--- config.mk ---
export PLATFORM = asap7
export DESIGN_NAME = signed_booth_multiplier
export DESIGN_NICKNAME = d
export VERILOG_FILES = /design/src/rtl/signed_booth_multiplier.sv
export SDC_FILE = /design/constraint.sdc
export NUM_CORES = 1
export LEC_CHECK = 0
export ABC_AREA = 0
export BUFFER_PORTS_ARGS = -buffer_cell BUFx2_ASAP7_75t_R
export CAP_MARGIN = 20
export CORE_MARGIN = 1.5
export CORE_UTILIZATION = 50
export CORNER = TC
export CTS_BUF_LIST = BUFx4_ASAP7_75t_R BUFx8_ASAP7_75t_R
export CTS_CLUSTER_DIAMETER = 50
export DETAILED_ROUTE_END_ITERATION = 10
export PLACE_DENSITY = 0.75
export SYNTH_ARGS = -nofsm -noshare
export SYNTH_HDL_FRONTEND = slang
export SYNTH_SLANG_ARGS = --single-unit
export TNS_END_PERCENT = 30
--- constraint.sdc ---
# times in ps, capacitances in fF
create_clock -name clk -period 336 [get_ports clk]
set_clock_uncertainty 15 [all_clocks]
set_input_delay 33.6 -clock clk [delete_from_list [all_inputs] [get_ports clk]]
set_output_delay 33.6 -clock clk [all_outputs]
set_load 0.5 [all_outputs]
--- src/rtl/signed_booth_multiplier.sv ---
// Radix-2 Booth sequential signed multiplier: one Booth step per clock, free-running LOAD/ITER loop.
// Optional `SIGNED_BOOTH_DONE_EN adds a one-cycle done pulse after each result update.
module signed_booth_multiplier #(
  parameter int WIDTH = 4
) (
  input  logic                 clk,
  input  logic                 rst,
  input  logic [WIDTH-1:0]     M,
  input  logic [WIDTH-1:0]     Q,
`ifdef SIGNED_BOOTH_DONE_EN
  output logic                 done,
`endif
  output logic [2*WIDTH-1:0]   result
);

  localparam int CW = $clog2(WIDTH);

  typedef enum logic {LOAD, ITER} state_t;

  state_t            state, state_next;
  logic [WIDTH:0]    a_reg, m_reg, a_sum;
  logic [WIDTH-1:0]  q_reg;
  logic              q_m1;
  logic [CW-1:0]     cnt;
  logic              load_en, last_step;
  logic [2*WIDTH:0]  shifted;

  always_ff @(posedge clk or posedge rst) begin
    if (rst) state <= LOAD;
    else     state <= state_next;
  end

  always_comb begin
    state_next = state;
    case (state)
      LOAD:    state_next = ITER;
      ITER:    if (last_step) state_next = LOAD;
      default: state_next = LOAD;
    endcase
  end

  always_comb begin
    load_en   = (state == LOAD);
    last_step = (state == ITER) && (cnt == CW'(WIDTH - 1));
  end

  // Booth recode, then arithmetic shift of {A', Qreg} with A's sign bit replicated.
  always_comb begin
    a_sum = a_reg;
    case ({q_reg[0], q_m1})
      2'b10:   a_sum = a_reg - m_reg;
      2'b01:   a_sum = a_reg + m_reg;
      default: a_sum = a_reg;
    endcase
    shifted = {a_sum[WIDTH], a_sum, q_reg[WIDTH-1:1]};
  end

  always_ff @(posedge clk or posedge rst) begin
    if (rst) begin
      a_reg  <= '0;
      m_reg  <= '0;
      q_reg  <= '0;
      q_m1   <= 1'b0;
      cnt    <= '0;
      result <= '0;
`ifdef SIGNED_BOOTH_DONE_EN
      done   <= 1'b0;
`endif
    end else begin
`ifdef SIGNED_BOOTH_DONE_EN
      done <= last_step;
`endif
      if (load_en) begin
        a_reg <= '0;
        m_reg <= {M[WIDTH-1], M};
        q_reg <= Q;
        q_m1  <= 1'b0;
        cnt   <= '0;
      end else begin
        a_reg <= shifted[2*WIDTH:WIDTH];
        q_reg <= shifted[WIDTH-1:0];
        q_m1  <= q_reg[0];
        cnt   <= cnt + CW'(1);
        if (last_step) result <= shifted[2*WIDTH-1:0];
      end
    end
  end

endmodule

==> reports/metrics.yaml, run 1 <==
wl_m3_um: 137
slew_viol_final: 0
coreArea_um2: 35.9
cp.depth: 10
violations: "negative setup slack"
finalCritPeriodShare_pct: 101
ys_seq_elements: 24
fin_crit_ps: 340
path_cells: "INVx2, AO21x1, XOR2x2, FAx1, INVx1, FAx1, OR3x1, AND3x1, XNOR2x2, AND2x2"
die_area_um2: 82.1
grt_pass1_vias: 1111
area_delta_synth_final_pct: 28.1
cts_sinks: 24
drt_pass1_iterations: 4
initial_core_util_pct: 51.1
endpoint: "a_reg[2]"
n_antenna_cell: 0
tns_ps: -7.12
largest_reg_flops: 8
crit_type: "flop to flop"
hold_viol: 0
cts_tree: "done"
hold_path_class: "input pin to asynchronous set/reset pin"
leakagePower_nw: 14.9
num_vias: 1195
syn_area_um2: 18.4
ir_drop_mv: 3.26
outcome: "finished, violations left"
critPathMaxFanout: 2
finalSetupViolCount: 2
hpwl_um: 222
path_clk_slew_ps: 26
worst-path-buf-inv: 2
gr-total-overflow: 0
critPathSlowestCell: "DFFASRHQNx1"
mostFrequentLayoutCell: "BUFx2"
critPathLaunch: "q_m1"
cp-end-kind: "flop"
numCtsBuffers: 3
syn_inst: 120
ys_types: 27
finalNetCount: 193
r2r_slack_ps: -4
regMostFlops: "result"
die_y_um: 9.06
synth-seq-area-share_pct: 49.5
timing.fmax_mhz: 2940
wl_um: 288
avgSynthCellArea_um2: 0.153
required_ps: 358
ctsHtreeMaxLevel: 1
timing.rr.end: "a_reg[2]"
placementRows: 22
worstPathArrival_ps: 362
crit_family: "simple AND/OR/NAND/NOR gates"
cts_max_path_buffers: 2
r2r_cells: 10
drt_iter0_drc: 25
detail_route.wl_per_cell_um: 1.29
synth_warnings: 1
grt_max_degree: 25
start_kind: "flop"
worstMarginPinSlew_ps: 200
cts_root_buf: "BUFx4"
critPathMostFrequentCell: "FAx1"
drc: 0
clk_latency_ps: 54
grt_pass1_wl_um: 482
worstReg2RegStart: "q_m1"
ant_nets: 0
critPathMaxStageDelay_ps: 68
track_usage_pct: 4.69
relSlewSlack_pct: 37.5
powerDensity_nw_per_um2: 10300
fp.dieW_um: 9.06
fin_ws_ps: -3.79
drive_above_1_share_pct: 43.3
wl_m2_um: 111
post_drt_via_cell_ratio: 5.33
place_ws_ps: -6.06
rsz0062_at_grt: "true"
final_cell_mix: "BUFx2 (29), DFFASRHQNx1 (24), TIEHIx1 (24)"
gp_congestion: 0.468
wl_m4_um: 27
pin_count: 18
io_buffers: 17
drv_cap: 0
-- power by group --
| group | switching [mW] | internal (mW) |
|---|---|---|
| clock network | 0.0261 | 0.0175 |
| registers | 0.00819 | 0.0977 |
| logic | 0.0418 | 0.0510 |
-- worst min path at each step --
stage          cells after the start   endpoint
2_1_floorplan                      1   m_reg[0]
3_3_place_gp                       2   m_reg[0]
3_5_place_dp                       2   m_reg[3]
4_1_cts                            3   m_reg[3]
5_1_grt                            4   q_reg[1]
6_report                           2  result[0]
-- repair_timing --
item,in CTS,in global routing
endpoints found under the hold margin,8,3
pin swaps,0,5
setup buffers,1,0
hold buffers,9,3
resized for setup,0,0
setup endpoints to repair,2,2
cloned,0,0
-- Yosys cell counts --
master / count / area [um^2]
AND2x4: 1 / 0.146
XNOR2x2: 3 / 0.481
OR2x2: 3 / 0.262
AND3x1: 1 / 0.0875
MAJx2: 1 / 0.131
TIEHIx1: 1 / 0.0437
AO222x2: 1 / 0.175
BUFx2: 3 / 0.219
OR3x1: 3 / 0.262
AOI221x1: 1 / 0.204
NAND2x1: 4 / 0.350
XNOR2x1: 1 / 0.175
OA211x2: 2 / 0.233
OA22x2: 1 / 0.146
AO21x1: 10 / 0.875
INVx1: 21 / 0.919
OAI21x1: 1 / 0.117
OA21x2: 8 / 0.816
AO32x1: 1 / 0.117
AND2x2: 13 / 1.14
NOR2x1: 4 / 0.350
AO221x1: 1 / 0.146
XOR2x2: 3 / 0.481
BUFx4f: 1 / 0.117
AOI211x1: 5 / 0.875
FAx1: 2 / 0.408
DFFASRHQNx1: 24 / 9.10
-- metrics by stage --
stage	instance area [um^2]	std cells	total power [mW]	hold slack, ps	utilization [%]
floorplan	19.4	143	0.178	29.1	-
global placement	22.2	207	0.198	45.5	61.8
detailed placement	22.2	207	0.199	45.7	61.8
CTS	23.3	221	0.244	0.144	64.9
global route	23.5	224	0.252	12.5	65.5
finish	23.5	224	0.242	8.08	65.5
-- final cells by class --
| cell class | count | area, um^2 |
|---|---|---|
| Multi-Input combinational cell | 70 | 7.98 |
| Clock buffer | 3 | 0.306 |
| Fill cell | 191 | 12.4 |
| Timing Repair Buffer | 37 | 2.81 |
| Clock inverter | 1 | 0.0729 |
| Tie cell | 24 | 1.05 |
| Tap cell | 44 | 1.28 |
| Inverter | 21 | 0.933 |
| Sequential cell | 24 | 9.10 |
-- metal layers --
metal | vias up | global-route usage (%) | share of wire, %
M3 | 54 | 9.45 | 48
M2 | 652 | 9.80 | 39
M7 | - | 0 | 0
M4 | 12 | 1.70 | 9.4
M1 | 477 | - | -
M5 | 0 | 1.98 | 4.5
M6 | 0 | 0 | 0
-- logic make-up after synthesis --
group                      share of synthesized area [%]
other                                              0.238
xor gates and xnor gates                            6.19
and+or+nand+nor                                     14.1
DFF                                                 49.5
adders and majority gates                           2.94
buffers and inverters                               6.83
AOI/OAI and AO/OA                                   20.2
(Power assumes the default switching activity.)
==> inputs of run 2 (changes only) <==
BUFFER_PORTS_ARGS = default   (was -buffer_cell BUFx2_ASAP7_75t_R)
DONT_BUFFER_PORTS = 1   (was default)
GPL_ROUTABILITY_DRIVEN = 0   (was default)
PLACE_DENSITY = 0.7   (was 0.75)
==> run 2 against run 1 <==
The run still ends with negative setup slack unresolved. Worst hold slack worse by 6.9 ps. Combinational power down 9.1%. Clock-buffer cell count grew 1. Fmax grew 1.1%. Setup slack better by 3.7 ps. Non-clock buffer count fell by 10. Highest routed layer unchanged.
==> reports/metrics.yaml, run 2 (synthesis results as in run 1) <==
largest_reg_flops: 8  # unchanged
numCtsBuffers: 3  # unchanged
pin_count: 18  # unchanged
crit_type: "flop to flop"  # unchanged
cts_sinks: 24  # unchanged
fp.dieW_um: 9.06  # unchanged
rsz0062_at_grt: "true"  # unchanged
violations: "negative setup slack"  # unchanged
cp-end-kind: "flop"  # unchanged
drv_cap: 0  # unchanged
cts_max_path_buffers: 2  # unchanged
grt_pass1_wl_um: 460  # was 482 um
ant_nets: 0  # unchanged
hold_path_class: "input pin to flop"  # was input pin to asynchronous set/reset pin
outcome: "finished, violations left"  # unchanged
drive_above_1_share_pct: 40.6  # was 43.3%
leakagePower_nw: 14.7  # was 14.9 nW
cts_tree: "done"  # unchanged
detail_route.wl_per_cell_um: 1.32  # was 1.29 um
path_clk_slew_ps: 25  # was 26 ps
timing.fmax_mhz: 2980  # was 2940 MHz
finalSetupViolCount: 1  # was 2
ir_drop_mv: 3.81  # was 3.26 mV
wl_um: 282  # was 288 um
final_cell_mix: "DFFASRHQNx1 (24), TIEHIx1 (24), INVx1 (19)"  # was BUFx2 (29), DFFASRHQNx1 (24), TIEHIx1 (24)
critPathMaxStageDelay_ps: 64  # was 68 ps
relSlewSlack_pct: 39.3  # was 37.5%
track_usage_pct: 4.47  # was 4.69%
critPathSlowestCell: "DFFASRHQNx1"  # unchanged
crit_family: "simple AND/OR/NAND/NOR gates"  # unchanged
stdcell_count: 214  # was 224
start_kind: "flop"  # unchanged
wl_m4_um: 26  # was 27 um
n_antenna_cell: 0  # unchanged
ctsHtreeMaxLevel: 1  # unchanged
regMostFlops: "result"  # unchanged
worstMarginPinSlew_ps: 194  # was 200 ps
gr-total-overflow: 0  # unchanged
drc: 0  # unchanged
finalNetCount: 183  # was 193
grt_max_degree: 25  # unchanged
io_buffers: 0  # was 17
slew_viol_final: 0  # unchanged
finalCritPeriodShare_pct: 100  # was 101%
worst-path-buf-inv: 2  # unchanged
worstPathArrival_ps: 358  # was 362 ps
wl_m2_um: 107  # was 111 um
required_ps: 358  # about the same
die_area_um2: 82.1  # unchanged
drt_pass1_iterations: 2  # was 4
initial_core_util_pct: 51.1  # unchanged
drt_iter0_drc: 14  # was 25
critPathMaxFanout: 4  # was 2
clk_latency_ps: 53  # was 54 ps
wl_m3_um: 140  # was 137 um
coreArea_um2: 35.9  # unchanged
area_delta_synth_final_pct: 24.9  # was 28.1%
dp.cells: 190  # was 207
post_drt_via_cell_ratio: 5.46  # was 5.33
path_cells: "BUFx3, AND2x4, AO21x1, XNOR2x1, INVx2, FAx1, OR3x1, AND3x1, XNOR2x2, AND2x2"  # was INVx2, AO21x1, XOR2x2, FAx1, INVx1, FAx1, OR3x1, AND3x1, XNOR2x2, AND2x2
place_ws_ps: -4.25  # was -6.06 ps
grt_pass1_vias: 1047  # was 1,111
fin_crit_ps: 336  # was 340 ps
num_vias: 1168  # was 1,195
hold_viol: 0  # unchanged
powerDensity_nw_per_um2: 10500  # was 10,300 nW/um^2
fillers: 201  # was 191
cts_root_buf: "BUFx4"  # unchanged
die_y_um: 9.06  # unchanged
fin_ws_ps: -0.0803  # was -3.79 ps
placementRows: 22  # unchanged
hpwl_um: 212  # was 222 um
[run 2: final cells by class]
| class | count | area (um^2) | share of cell area (%) |
|---|---|---|---|
| multi-input cells | 70 | 7.98 | 34.8 |
| clock buffers | 4 | 0.481 | 2.10 |
| tie cells | 24 | 1.05 | 4.57 |
| well taps | 44 | 1.28 | 5.59 |
| flip-flops and latches | 24 | 9.10 | 39.6 |
| inverters | 21 | 0.948 | 4.13 |
| repair buffers | 27 | 2.11 | 9.21 |
[run 2: repair_timing]
action                     4_1_cts  5_1_grt
setup endpoints to repair        2        3
hold endpoints to repair        32        0
hold buffers                    17        0
pin swaps                        4        3
resized for setup                0        1
cloned                           0        0
setup buffers                    1        2
[run 2: path summary, 6_finish.rpt]
check	endpoint	cells past startpoint	slack [ps]	startpoint
setup / recovery	a_reg[2]	10	-0.08	m_reg[0]
hold / removal	m_reg[0]	3	1	M[0]
setup reg to reg	a_reg[2]	10	-0.08	m_reg[0]
hold reg to reg	q_reg[0]	2	54	q_reg[1]
max in group asynchronous	m_reg[1]	2	264	rst
min in group asynchronous	result[3]	2	10	rst
[run 2: tightest hold or removal path, stage by stage]
cell and delay [ps]:
BUFx2 15, OA21x2 22, BUFx2 17
[run 2: stage by stage]
| stage | instance area, um^2 | utilization [%] | hold WS (ps) | setup TNS, ps | total power [mW] |
|---|---|---|---|---|---|
| floorplan | 19.4 | - | 29.1 | -25.9 | 0.178 |
| detailed placement | 21.0 | 58.3 | 29.4 | -7.60 | 0.188 |
| CTS | 22.8 | 63.4 | 1.10 | -15.9 | 0.242 |
| global placement | 21.0 | 58.3 | 29.3 | 0 | 0.187 |
| global route | 22.9 | 63.9 | 0.234 | -16.4 | 0.250 |
| finish | 22.9 | 63.9 | 1.22 | -0.0803 | 0.241 |
[run 2: layer usage]
metal	vias to the layer above	global-route usage (%)	share of wire (%)
M5	0	1.18	2.5
M1	456	-	-
M7	-	0	0
M2	645	9.93	38
M6	0	0	0
M4	11	1.39	9.2
M3	56	9.21	50
[run 2: power by group]
| part | internal (mW) | switching (mW) |
|---|---|---|
| sequential | 0.0977 | 0.00786 |
| clock | 0.0262 | 0.0245 |
| combinational | 0.0441 | 0.0404 |
| total | 0.168 | 0.0727 |
==> inputs of run 3 (changes only) <==
CORE_UTILIZATION = 58   (was 50)
PLACE_DENSITY = 0.79   (was 0.7)
SLEW_MARGIN = 20   (was default)
==> run 3 against run 2 <==
The run still ends with negative setup slack unresolved. Global-route usage grew 0.71 points. Non-clock buffer count is 3 higher. Wire length up 7.4%. Register-to-register slack is essentially flat. Highest routed layer unchanged. Sequential share of layout area grew 0.050 points. Flip-flop and latch count is the same. First-iteration DRC count rose by 29%.
==> reports/metrics.yaml, run 3 (synthesis results as in run 1) <==
r2r_cells: 9  # was 10
cts_tree: "done"  # unchanged
regMostFlops: "result"  # unchanged
coreArea_um2: 30.0  # was 35.9 um^2
clk_latency_ps: 54  # was 53 ps
ant_nets: 0  # unchanged
post-route-util_pct: 76.3  # was 63.9%
slew_viol_final: 0  # unchanged
post_drt_via_cell_ratio: 5.54  # was 5.46
placementRows: 20  # was 22
path_clk_slew_ps: 26  # was 25 ps
timing.rr.end: "a_reg[2]"  # unchanged
io_buffers: 0  # unchanged
hold_viol: 0  # unchanged
critPathMaxFanout: 4  # unchanged
leakagePower_nw: 14.7  # about the same
drc: 0  # unchanged
worstReg2RegStart: "m_reg[1]"  # was m_reg[0]
powerDensity_nw_per_um2: 10200  # was 10,500 nW/um^2
num_vias: 1180  # was 1,168
area_delta_synth_final_pct: 24.8  # was 24.9%
worstPathArrival_ps: 360  # was 358 ps
fin_ws_ps: -1.29  # was -0.0803 ps
power.total_mw: 0.235  # was 0.241 mW
grt_max_degree: 25  # unchanged
drive_above_1_share_pct: 41.0  # was 40.6%
drv_cap: 0  # unchanged
hold_path_class: "input pin to asynchronous set/reset pin"  # was input pin to flop
gr-total-overflow: 0  # unchanged
critPathSlowestCell: "DFFASRHQNx1"  # unchanged
ir_drop_mv: 6.52  # was 3.81 mV
ctsHtreeMaxLevel: 1  # unchanged
critPathMaxStageDelay_ps: 73  # was 64 ps
n_antenna_cell: 0  # unchanged
rsz0062_at_grt: "true"  # unchanged
finalCritPeriodShare_pct: 100  # about the same
numCtsBuffers: 3  # unchanged
fin_crit_ps: 337  # was 336 ps
relSlewSlack_pct: 39.9  # was 39.3%
hpwl_um: 213  # was 212 um
cts_root_buf: "BUFx4"  # unchanged
die_y_um: 8.63  # was 9.06 um
initial_core_util_pct: 61.2  # was 51.1%
violations: "negative setup slack"  # unchanged
holdWs_ps: 7.63  # was 1.22 ps
crit_type: "flop to flop"  # unchanged
cts-resized-gates: 0  # unchanged
finalNetCount: 186  # was 183
required_ps: 359  # was 358 ps
drt_iter0_drc: 18  # was 14
start_kind: "flop"  # unchanged
pin_count: 18  # unchanged
grt_pass1_wl_um: 507  # was 460 um
final_cell_mix: "DFFASRHQNx1 (24), TIEHIx1 (24), BUFx2 (21)"  # was DFFASRHQNx1 (24), TIEHIx1 (24), INVx1 (19)
largest_reg_flops: 8  # unchanged
critPathLaunch: "m_reg[1]"  # was m_reg[0]
detail_route.wl_per_cell_um: 1.42  # was 1.32 um
fp.dieW_um: 8.63  # was 9.06 um
grt_pass1_vias: 1130  # was 1,047
finalSetupViolCount: 1  # unchanged
drt_pass1_iterations: 2  # unchanged
place_ws_ps: -1.64  # was -4.25 ps
fillers: 151  # was 201
cts_max_path_buffers: 2  # unchanged
path_cells: "AND2x4, AO21x1, XNOR2x1, INVx1, FAx1, OR3x1, AND3x1, XNOR2x2, AND2x2"  # was BUFx3, AND2x4, AO21x1, XNOR2x1, INVx2, FAx1, OR3x1, AND3x1, XNOR2x2, AND2x2
timing.fmax_mhz: 2960  # was 2980 MHz
cts_sinks: 24  # unchanged
worstMarginPinSlew_ps: 192  # was 194 ps
track_usage_pct: 5.18  # was 4.47%
die_area_um2: 74.4  # was 82.1 um^2
r2r_slack_ps: -1  # was -0.08 ps
wl_um: 303  # was 282 um
cp-end-kind: "flop"  # unchanged
outcome: "finished, violations left"  # unchanged
run 3: cell type report:
class	count	area, um^2	share of cell area, %
Clock buffer	3	0.306	1.34
Inverter	21	0.933	4.07
Timing Repair Buffer	30	2.32	10.1
Multi-Input combinational cell	70	7.98	34.8
Tap cell	40	1.17	5.09
Sequential cell	24	9.10	39.7
Clock inverter	1	0.0729	0.318
Tie cell	24	1.05	4.58
run 3: timing repair:
| action | 4_1_cts | 5_1_grt |
|---|---|---|
| endpoints found under the setup margin | 2 | 2 |
| pin swaps | 5 | 3 |
| setup buffers | 3 | 0 |
| hold buffers | 19 | 2 |
| hold endpoints to repair | 32 | 2 |
run 3: how the worst max path moves through the flow:
| stage | endpoint | slack [ps] |
|---|---|---|
| 6_report | a_reg[2] | -1 |
| 4_1_cts | a_reg[2] | -4 |
| 2_1_floorplan | result[6] | -14 |
| 3_3_place_gp | result[6] | 5 |
| 3_5_place_dp | result[6] | -2 |
| 5_1_grt | a_reg[2] | -9 |
run 3: per-layer routing:
metal / routed length, um / track usage (%) / up-vias
M3: 159 / 10.9 / 62
M4: 36 / 2.15 / 10
M1: - / - / 462
M2: 97 / 10.2 / 646
M6: 0 / 0 / 0
M5: 9 / 2.02 / 0
M7: 0 / 0 / -
run 3: report_power, final:
group          total, mW  switching (mW)  internal, mW
sequential         0.106         0.00833        0.0977
combinational     0.0851          0.0407        0.0444
clock             0.0436          0.0261        0.0175
run 3: worst max-delay path: cells and delay by family, from the launching register on:
kind	cells	cell delay, ps
DFF	1	73
AOI/OAI and AO/OA	1	26
and+or+nand+nor	4	102
adders and majority gates	1	29
buffers and inverters	1	19
xor gates and xnor gates	2	56
run 3: per-stage QoR:
step	std cells	setup TNS, ps	instance area [um^2]
finish	213	-1.29	22.9
global route	213	-18.3	22.9
CTS	211	-7.90	22.8
detailed placement	185	-2.82	20.7
global placement	185	0	20.7
floorplan	143	-25.9	19.4
